**src/rtl/sdft_bin_mag.sv**
```systemverilog
// sdft_bin_mag: after each SDFT update, scans the first scan_bins bins through a
// synchronous read port and streams scaled, saturated re^2+im^2 per bin with
// bin index and last flag on a valid/ready interface.
module sdft_bin_mag #(
  parameter int data_width = 8,
  parameter int freq_bins  = 16,
  parameter int scan_bins  = 8,
  parameter int mag_shift  = 8,
  parameter int out_width  = 16
) (
  input  logic                           clk,
  input  logic                           reset_n,
  input  logic                           sdft_ready,
  output logic                           busy,
  output logic [$clog2(freq_bins)-1:0]   bin_addr,
  input  logic signed [2*data_width-1:0] bin_real,
  input  logic signed [2*data_width-1:0] bin_imag,
  output logic [out_width-1:0]           mag_data,
  output logic [$clog2(freq_bins)-1:0]   mag_bin,
  output logic                           mag_last,
  output logic                           mag_valid,
  input  logic                           mag_ready,
  output logic                           overrun
);

  localparam int AW = $clog2(freq_bins);
  localparam int CW = 2 * data_width;
  localparam int SW = 4 * data_width + 1;
  localparam int EW = (SW > out_width) ? SW : out_width;
  localparam logic [AW-1:0] LAST_BIN = AW'(scan_bins - 1);

  typedef enum logic [2:0] {IDLE, READ, WAIT, CALC, EMIT} state_t;

  state_t state, state_nxt;

  logic                 sdft_ready_d;
  logic                 trigger;
  logic                 accept;
  logic signed [CW-1:0] re_q, im_q;
  logic signed [2*CW-1:0] re_ext, im_ext;
  logic signed [2*CW-1:0] re_sq, im_sq;
  logic [SW-1:0]        sum;
  logic [EW-1:0]        shifted;
  logic                 too_big;
  logic [out_width-1:0] mag_sat;

  assign trigger   = sdft_ready && !sdft_ready_d;
  assign busy      = (state != IDLE);
  assign mag_valid = (state == EMIT);
  assign accept    = mag_valid && mag_ready;

  // State register
  always_ff @(posedge clk or negedge reset_n) begin
    if (!reset_n) begin
      state <= IDLE;
    end else begin
      state <= state_nxt;
    end
  end

  // Next-state: one bin per READ/WAIT/CALC/EMIT pass, EMIT held until accepted
  always_comb begin
    state_nxt = state;
    unique case (state)
      IDLE:    if (trigger) state_nxt = READ;
      READ:    state_nxt = WAIT;
      WAIT:    state_nxt = CALC;
      CALC:    state_nxt = EMIT;
      EMIT:    if (accept) state_nxt = mag_last ? IDLE : READ;
      default: state_nxt = IDLE;
    endcase
  end

  // Squared magnitude; operands sign-extended first so -2^(CW-1) squares exactly
  always_comb begin
    re_ext  = {{CW{re_q[CW-1]}}, re_q};
    im_ext  = {{CW{im_q[CW-1]}}, im_q};
    re_sq   = re_ext * re_ext;
    im_sq   = im_ext * im_ext;
    sum     = SW'($unsigned(re_sq)) + SW'($unsigned(im_sq));
    shifted = EW'(sum) >> mag_shift;
    too_big = (shifted >> out_width) != '0;
    mag_sat = too_big ? '1 : shifted[out_width-1:0];
  end

  // Edge detect, overrun flag, read address, operand capture and output beat
  always_ff @(posedge clk or negedge reset_n) begin
    if (!reset_n) begin
      sdft_ready_d <= 1'b0;
      overrun      <= 1'b0;
      bin_addr     <= '0;
      re_q         <= '0;
      im_q         <= '0;
      mag_data     <= '0;
      mag_bin      <= '0;
      mag_last     <= 1'b0;
    end else begin
      sdft_ready_d <= sdft_ready;
      overrun      <= trigger && (state != IDLE);
      case (state)
        IDLE: begin
          if (trigger) bin_addr <= '0;
        end
        WAIT: begin
          re_q <= bin_real;
          im_q <= bin_imag;
        end
        CALC: begin
          mag_data <= mag_sat;
          mag_bin  <= bin_addr;
          mag_last <= (bin_addr == LAST_BIN);
        end
        EMIT: begin
          if (accept) begin
            mag_last <= 1'b0;
            if (!mag_last) bin_addr <= bin_addr + AW'(1);
          end
        end
        default: ;
      endcase
    end
  end

endmodule

```
**config.mk**
```make
export PLATFORM = ihp-sg13g2
export DESIGN_NAME = sdft_bin_mag
export DESIGN_NICKNAME = d
export VERILOG_FILES = /design/src/rtl/sdft_bin_mag.sv
export SDC_FILE = /design/constraint.sdc
export NUM_CORES = 1
export LEC_CHECK = 0
export BUFFER_PORTS_ARGS = -buffer_cell sg13g2_buf_2
export CAP_MARGIN = 10
export CORE_UTILIZATION = 65
export DETAILED_ROUTE_END_ITERATION = 10
export PLACE_DENSITY = 0.84
export SYNTH_ARGS = -nofsm -noshare
export SYNTH_HDL_FRONTEND = slang
export SYNTH_SLANG_ARGS = --single-unit
export TNS_END_PERCENT = 1
```
**constraint.sdc**
```tcl
create_clock -name clk -period 6.1 [get_ports clk]
set_input_delay 0.61 -clock clk [delete_from_list [all_inputs] [get_ports clk]]
set_output_delay 0.61 -clock clk [all_outputs]
set_load 0.01 [all_outputs]
```
## Yosys cells after proc, flatten, opt, wreduce, memory -nomap -nowiden

Index checks and enable logic that the tools add are counted.

| operators by class | value |
|---|---|
| add/sub/neg operators | 2 |
| $mul | 2 |
| divide/modulo/power cells | 0 |
| magnitude comparators | 0 |
| eq/ne operators | 8 |
| shifts and indexed selects | 0 |
| multiplexer cells | 11 |
| bitwise logic cells | 0 |
| reductions and logical operators | 12 |

Operator list:

| cell | count |
|---|---|
| multiplier 16 x 16 -> 32 bit | 2 |
| adder 32 x 32 -> 33 bit | 1 |
| nonzero test 33 bit | 1 |
| two-way mux 16 bit | 1 |
| one-hot mux 3 bit (5 select lines) | 1 |
| two-way mux 4 bit | 3 |
| one-hot mux 4 bit (2 select lines) | 1 |
| equality test 3 x 2 -> 1 bit (second input constant) | 2 |
| two-way mux 3 bit | 2 |
| adder 4 x 1 -> 4 bit (second input constant) | 1 |
| equality test 4 x 3 -> 1 bit (second input constant) | 1 |
| != test 2 bit (second input constant) | 2 |
| AND reduction 2 bit | 2 |
| AND reduction 4 bit | 1 |
| nonzero test 2 bit | 2 |
| equality test 3 x 1 -> 1 bit (second input constant) | 1 |
| equality test 3 bit (second input constant) | 1 |
| logical AND 1 bit | 3 |
| logical NOT 3 bit | 1 |
| nonzero test 3 bit | 1 |
| two-way mux 1 bit | 2 |
| != test 2 x 1 -> 1 bit (second input constant) | 1 |
| one-hot mux 1 bit (2 select lines) | 1 |
| logical NOT 1 bit | 1 |

| storage, ports and cells | value |
|---|---|
| register bits after elaboration | 62 |
| bits in latches | 0 |
| RAM bits | 0 |
| ROM bits | 0 |
| input port bits | 36 |
| output and inout bits | 28 |
| word-level logic and storage cells | 44 |
| memories | 0 |

## Logic depth before layout (Yosys ltp)

Gate-level depths: netlist (run 1).

| logic depth | value |
|---|---|
| depth in word-level cells | 4 |
| mapped depth | 42 |
| mapped depth without buffers | 27 |

## Least setup slack after synthesis (run 1)

OpenSTA, ideal clock, no wires.

| path | value |
|---|---|
| kind | flip-flop to flip-flop |
| start point | register im_q[2] |
| end point | register mag_data[12] |
| library setup time | 0.126 ns |
| arrival | 4.219 ns |
| required time | 5.974 ns |
| slack | 1.754 ns |
| cell stages (with the launch flop) | 35 |
| path buffers | 7 |
| period minus slack after synthesis | 4.346 ns |
| cell sequence | dfrbpq_1 -> buf_8 -> buf_8 -> nand2_1 -> xor2_1 -> xor2_1 -> a221oi_1 -> nor4_2 -> mux2_1 -> mux2_1 -> xnor2_1 -> mux2_1 -> nor3_1 -> nand2b_1 -> buf_2 -> mux2_1 -> o21ai_1 -> buf_2 -> and3_1 -> nand4_1 -> and4_1 -> xor2_1 -> buf_1 -> xnor2_1 -> nor3_1 -> o21ai_1 -> a21oi_2 -> o21ai_1 -> nand3_1 -> and4_1 -> nand4_1 -> buf_4 -> buf_16 -> nor3_2 -> a22oi_1 |

| on the way | value |
|---|---|
| longest elaborated chain between the ends | 4 |

RTL lines:

| what | RTL line | source |
|---|---|---|
| start, declared | 39 | `logic signed [CW-1:0] re_q, im_q;` |
| start signal, assigned | 106 | `im_q <= bin_imag;` |
| multiplier 16 x 16 -> 32 bit (*) | 79 | `im_sq = im_ext * im_ext;` |
| adder 32 x 32 -> 33 bit (*) | 80 | `sum = SW'($unsigned(re_sq)) + SW'($unsigned(im_sq));` |
| nonzero test 33 bit | 82 | `too_big = (shifted >> out_width) != '0;` |
| two-way mux 16 bit (*) | 83 | `mag_sat = too_big ? '1 : shifted[out_width-1:0];` |
| end signal, assigned | 109 | `mag_data <= mag_sat;` |
| end, declared | 18 | `output logic [out_width-1:0] mag_data,` |

Every way passes the cells marked *; elsewhere a longest branch is shown, timed or not.
A chain may end at the register's enable or synchronous reset.

## Worst setup path in the final report (run 1)

| path | value |
|---|---|
| start point | register re_q[2] |
| end point | register mag_data[15] |

| on the way | value |
|---|---|
| longest elaborated chain between the ends | 4 |

RTL lines:

| what | RTL line | source |
|---|---|---|
| start, declared | 39 |  |
| start signal, assigned | 105 | `re_q <= bin_real;` |
| multiplier 16 x 16 -> 32 bit (*) | 78 | `re_sq = re_ext * re_ext;` |
| adder 32 x 32 -> 33 bit (*) | 80 |  |
| nonzero test 33 bit | 82 |  |
| two-way mux 16 bit (*) | 83 |  |

Marked as above.

==> metrics.txt, run 1 <==
outcome=finished with violations; failing checks=fanout limit; total grt overflow=0; First-pass DRT Iterations=5; Hold Crit Endpoint=mag_data[8]; Post-Synthesis Cell Area=0.0647 mm^2; GRT Overall Usage=15.1%; RD Place Congestion=0.580; Starting Density=65.5%; vias in the first global route=37500; clock latency on the worst-skew pair=0.23 ns; syn_area_per_cell=10.7 um^2; PortBufs=63; vias after detailed routing=42200; maximum level of the CTS H-tree=4; max-fanout violation count=1; CP arrival=5.88 ns; synthesis-stage register bit count=62; share of cells above drive strength 1=2.64%; nets@finish=5835; largest net degree at the start of global routing=17; ANT cells=0; syn nets=6104; fmax=173 MHz; Post-CTS Hold Buffers=0; WL final=150 mm; reg2reg setup slack=0.32 ns; antenna-violating nets left=0; hpwl dp=124 mm; initial antenna violation count=0; worst-path maximum fanout=8; Tightest Pin Transition=0.751 ns; TritonCTS Sinks=62; Synth top area share=14.3%; Tcrit/Tclk final=94.8%; Area Growth Syn to Fin=-5.18%; Yosys warning count=1; Crit path largest cell delay=0.30 ns; Hold WS=0.305 ns; clk buf depth=2; wire per inst=25.8 um; Finish-stage setup viols=0; worst rel slew slack=70.1%; Well Taps=0; Hold WC Path Type=reg -> reg; DIE WIDTH=351 um; CP dominant cell by count=o21ai_1; drt via density=7.29; Final Max Tran Viols=0; Clock Skews=0.00809 ns; die area=0.123 mm^2; Cell Rows=83; CTS Buf Count=17; Top FF cell, synth=dfrbpq_1; Remaining DRCs=0; most common cell in the netlist=nand2_1; Min-Delay Path Depth=2; Synth Instances=6068; synth top area cells=xnor2_1 14%, o21ai_1 8.6%, nand2_1 8.0%; CTS tree=built; sequential share of the synthesized area=4.69%; Worst R2R End=mag_data[15]; Max Cap Viol=0; Worst path slowest cell=xnor2_1; Period minus WS final=5.78 ns; worst path required time=6.19 ns; Worst Setup Start Kind=flop; Worst-path clk slew=0.03 ns; final hold vios=0; core area=0.0988 mm^2; fin util=62.1%; clk root buf=buf_16; drt initial violations=4223; crit path from=re_q[2]; reg-to-reg startpoint=re_q[2]; r2r worst-path depth=30; top cells by count, synth=712 x nand2_1, 639 x xnor2_1, 613 x o21ai_1; post-synthesis cell type count=39; crit end category=flop; first-pass GRT wire length=233 mm; hold_sp=mag_data[8]; Setup Crit Path Kind=reg -> reg; Die Ht=351 um; leading area contributor after synthesis=xnor2_1; Ports=64
-- worst max-delay path: cells and delay by family, from the launching register on --
family	cells	cell delay, ns
compound gates	8	0.95
simple gates	12	2.11
buf+inv	3	0.55
mux	1	0.23
flops	1	0.26
xor+xnor	6	1.55
-- per-stage QoR --
step	instance area (um^2)	worst slack, ns	setup TNS, ns	instances
2_1_floorplan	64700	1.75	0	6068
3_3_place_gp	60100	0.587	0	5730
3_5_place_dp	60100	0.388	0	5730
4_1_cts	60900	0.359	0	5749
5_1_grt	61400	-0.0271	-0.106	5799
6_report	61400	0.319	0	5799
-- layout make-up --
| type | count | area [um^2] |
|---|---|---|
| Clock inverter | 2 | 10.9 |
| Fill cell | 5720 | 37400 |
| Multi-Input combinational cell | 5048 | 52800 |
| Timing Repair Buffer | 528 | 4040 |
| Clock buffer | 17 | 771 |
| Inverter | 142 | 778 |
| Sequential cell | 62 | 3040 |
-- how the worst max path moves through the flow --
stage	slack (ns)	cells after the start	end
final	0.32	30	mag_data[15]
after CTS	0.36	30	mag_data[15]
after detailed placement	0.39	30	mag_data[15]
after global placement	0.59	30	mag_data[15]
after global routing	-0.03	32	mag_data[15]
after floorplan	1.75	34	mag_data[12]
-- cells by family (layout without fill, tap and decap cells) --
group           count (synthesis)  in the layout  synth area share, %
simple gates                 2488           2488                 33.9
compound gates               1586           1586                 24.9
buf+inv                       958            689                 13.9
xor+xnor                      847            847                 19.0
mux                           127            127                 3.66
flops                          62             62                 4.69
-- sequential cells by signal (all words and copies together), names as in the netlist --
register / count
mag_last: 1
mag_data: 16
im_q: 16
mag_bin: 4
re_q: 16
overrun: 1
sdft_ready_d: 1
state: 3
bin_addr: 4
-- timing repair --
action,CTS,global route
endpoints found under the hold margin,0,0
setup endpoints to repair,0,16
resized for setup,0,4
setup buffers,0,50
-- per-layer routing --
| layer | wire [um] | up-vias | GRT usage [%] |
|---|---|---|---|
| Metal1 | - | 20100 | - |
| Metal2 | 67200 | 19100 | 36.9 |
| Metal3 | 61800 | 2912 | 22.6 |
| Metal4 | 20100 | 78 | 2.49 |
| Metal5 | 623 | - | 0.0363 |
-- cells in the final DEF (no fill, tap or decap), types with 25 or more instances in the layout --
cell type / Yosys / layout
nor2b_1: 97 / 96
nand2b_1: 138 / 138
and2_1: 172 / 172
a22oi_1: 181 / 181
and4_1: 44 / 44
buf_1: 483 / 443
dfrbpq_1: 62 / 62
nor2_1: 415 / 415
nor3_1: 169 / 168
and3_1: 50 / 50
mux2_1: 123 / 123
nand3b_1: 46 / 46
nand2_1: 712 / 712
inv_1: 139 / 141
or3_1: 48 / 48
nor4_1: 52 / 51
or2_1: 111 / 111
or4_1: 25 / 25
xnor2_1: 639 / 639
nand4_1: 143 / 143
nand3_1: 230 / 230
a221oi_1: 124 / 124
xor2_1: 208 / 208
a21o_1: 183 / 183
buf_2: 183 / 81
a21oi_1: 478 / 477
o21ai_1: 613 / 613
Power of run 1 is left out: the tool's default activity adds up to more than one toggle a clock period on the data nets, which glitch-free logic cannot reach.
==> run 2, diff against run 1 <==
--- a/config.mk
+++ b/config.mk
@@ -7,9 +7,9 @@
 export LEC_CHECK = 0
 export BUFFER_PORTS_ARGS = -buffer_cell sg13g2_buf_2
 export CAP_MARGIN = 10
-export CORE_UTILIZATION = 65
+export CORE_UTILIZATION = 30
 export DETAILED_ROUTE_END_ITERATION = 10
-export PLACE_DENSITY = 0.84
+export PLACE_DENSITY = 0.46
 export SYNTH_ARGS = -nofsm -noshare
 export SYNTH_HDL_FRONTEND = slang
 export SYNTH_SLANG_ARGS = --single-unit
==> run 2 against run 1 <==
Effect of this change: the flow still finishes with violations (fanout limit); sequential share of layout area shrank 0.077 points; worst hold slack gained 0.0029 ns; worst setup slack gained 0.099 ns; highest routed layer unchanged.
==> metrics.txt, run 2 (synthesized netlist as in run 1, its figures left out) <==
leading registers by flop count=im_q: 16 flops, mag_data: 16 flops, re_q: 16 flops (unchanged); Post-CTS Hold Buffers=0 (unchanged); Setup Crit Path Kind=reg -> reg (unchanged); outcome=finished with violations (unchanged); First-pass DRT Iterations=5 (unchanged); failing checks=fanout limit (unchanged); Ports=64 (unchanged); antenna-violating nets left=0 (unchanged); final setup margin=0.419 ns (was 0.319 ns); fillcell total=15300 (was 5720); worst rel slew slack=67.8% (was 70.1%); Final Max Tran Viols=0 (unchanged); worst-path maximum fanout=8 (unchanged); largest net degree at the start of global routing=17 (unchanged); fin util=29.1% (was 62.1%); vias after detailed routing=40600 (was 42200); CP arrival=5.78 ns (was 5.88 ns); final hold vios=0 (unchanged); first-pass GRT wire length=259 mm (was 233 mm); Die Ht=500 um (was 351 um); TritonCTS Sinks=62 (unchanged); ANT cells=0 (unchanged); crit end category=flop (unchanged); PortBufs=63 (unchanged); Period minus WS final=5.68 ns (was 5.78 ns); maximum level of the CTS H-tree=4 (unchanged); drt initial violations=2513 (was 4223); total grt overflow=0 (unchanged); GRT Overall Usage=8.56% (was 15.1%); drt via density=6.86 (was 7.29); clk root buf=buf_16 (unchanged); Cell Rows=122 (was 83); RD Place Congestion=0.486 (was 0.580); vias in the first global route=39100 (was 37500); DP Cell Count=5755 (was 5730); nets@finish=5948 (was 5835); most common cell after layout, fill and taps aside=nand2_1 (unchanged); Crit path largest cell delay=0.24 ns (was 0.30 ns); Tcrit/Tclk final=93.1% (was 94.8%); Finished Layout Cells=5912 (was 5799); Finish-stage setup viols=0 (unchanged); Remaining DRCs=0 (unchanged); final instance area=0.0624 mm^2 (was 0.0614 mm^2); clock latency on the worst-skew pair=0.24 ns (was 0.23 ns); hpwl dp=145 mm (was 124 mm); Setup Slack @ Placement=0.0244 ns (was 0.388 ns); DIE WIDTH=500 um (was 351 um); wire per inst=29.3 um (was 25.8 um); Max Cap Viol=0 (unchanged); share of cells above drive strength 1=3.42% (was 2.64%); fmax=176 MHz (was 173 MHz); placed cell areas=0.0603 mm^2 (was 0.0601 mm^2); CTS tree=built (unchanged); Well Taps=0 (unchanged); Worst path slowest cell=buf_1 (was xnor2_1); max-fanout violation count=1 (unchanged); Worst-path clk slew=0.03 ns (about the same); Starting Density=30.2% (was 65.5%); Tightest Pin Transition=0.807 ns (was 0.751 ns); Clock Skews=0.0204 ns (was 0.00809 ns); Worst Setup Start Kind=flop (unchanged); most frequent cells in the layout=710 x nand2_1, 639 x xnor2_1, 613 x o21ai_1 (was 712 x nand2_1, 639 x xnor2_1, 613 x o21ai_1); Area Growth Syn to Fin=-3.68% (was -5.18%); worst path required time=6.19 ns (about the same); Hold WC Path Type=reg -> reg (unchanged); clk buf depth=2 (unchanged); WL final=173 mm (was 150 mm); core area=0.214 mm^2 (was 0.0988 mm^2); die area=0.250 mm^2 (was 0.123 mm^2); CTS Buf Count=17 (unchanged); initial antenna violation count=0 (unchanged)
==> run 2: cell count changes in the layout (fill, tap and decap cells not counted), moves of 3 or more <==
cell,previous run,this run
buf_1,443,519
buf_2,81,116
a21oi_1,477,474
a21oi_2,8,11
nor3_1,168,165
nor3_2,18,21
==> run 2: path summary, 6_finish.rpt <==
kind / from / endpoint / slack [ns] / depth (start not counted)
worst max-delay path: re_q[3] / mag_data[15] / 0.42 / 33
worst min-delay path: mag_data[6] / mag_data[6] / 0.31 / 2
worst max register to register: re_q[3] / mag_data[15] / 0.42 / 33
worst min register to register: mag_data[6] / mag_data[6] / 0.31 / 2
max in group asynchronous: reset_n / re_q[10] / 4.12 / 5
min in group asynchronous: reset_n / mag_last / 0.65 / 1
==> run 2: through the flow <==
stage | hold WS (ns) | TNS (ns)
finish | 0.308 | 0
global route | 0.327 | -0.0264
CTS | 0.308 | 0
detailed placement | 0.300 | 0
floorplan | 0.299 | 0
global placement | 0.296 | 0
==> run 2: critical path: cells and delay by family, from the launching register on <==
| kind | cells | cell delay [ns] |
|---|---|---|
| DFF | 1 | 0.22 |
| buffers and inverters | 6 | 1.14 |
| muxes | 3 | 0.62 |
| and+or+nand+nor | 11 | 1.64 |
| AOI/OAI and AO/OA | 10 | 1.29 |
| xor gates and xnor gates | 3 | 0.61 |
==> run 2: area by class of cell <==
type,instances,area [um^2],share of cell area (%)
flip-flops and latches,62,3040,4.87
inverters,142,780,1.25
multi-input cells,5048,52800,84.7
clock inverters,2,10.9,0.0175
clock buffers,17,771,1.24
repair buffers,641,4930,7.91
==> run 2: metal layers <==
metal	up-vias	global-route usage, %	routed length (um)
Metal5	-	0.0203	121
Metal4	8	0.287	7970
Metal3	1091	14.8	81900
Metal2	19100	19.5	83000
Metal1	20300	-	-
==> run 2: repair_timing <==
| item | in CTS | in global routing |
|---|---|---|
| resized for setup | 0 | 18 |
| pin swaps | 3 | 68 |
| setup buffers | 4 | 134 |
| endpoints found under the setup margin | 13 | 16 |
Power of run 2 is left out for the same reason.
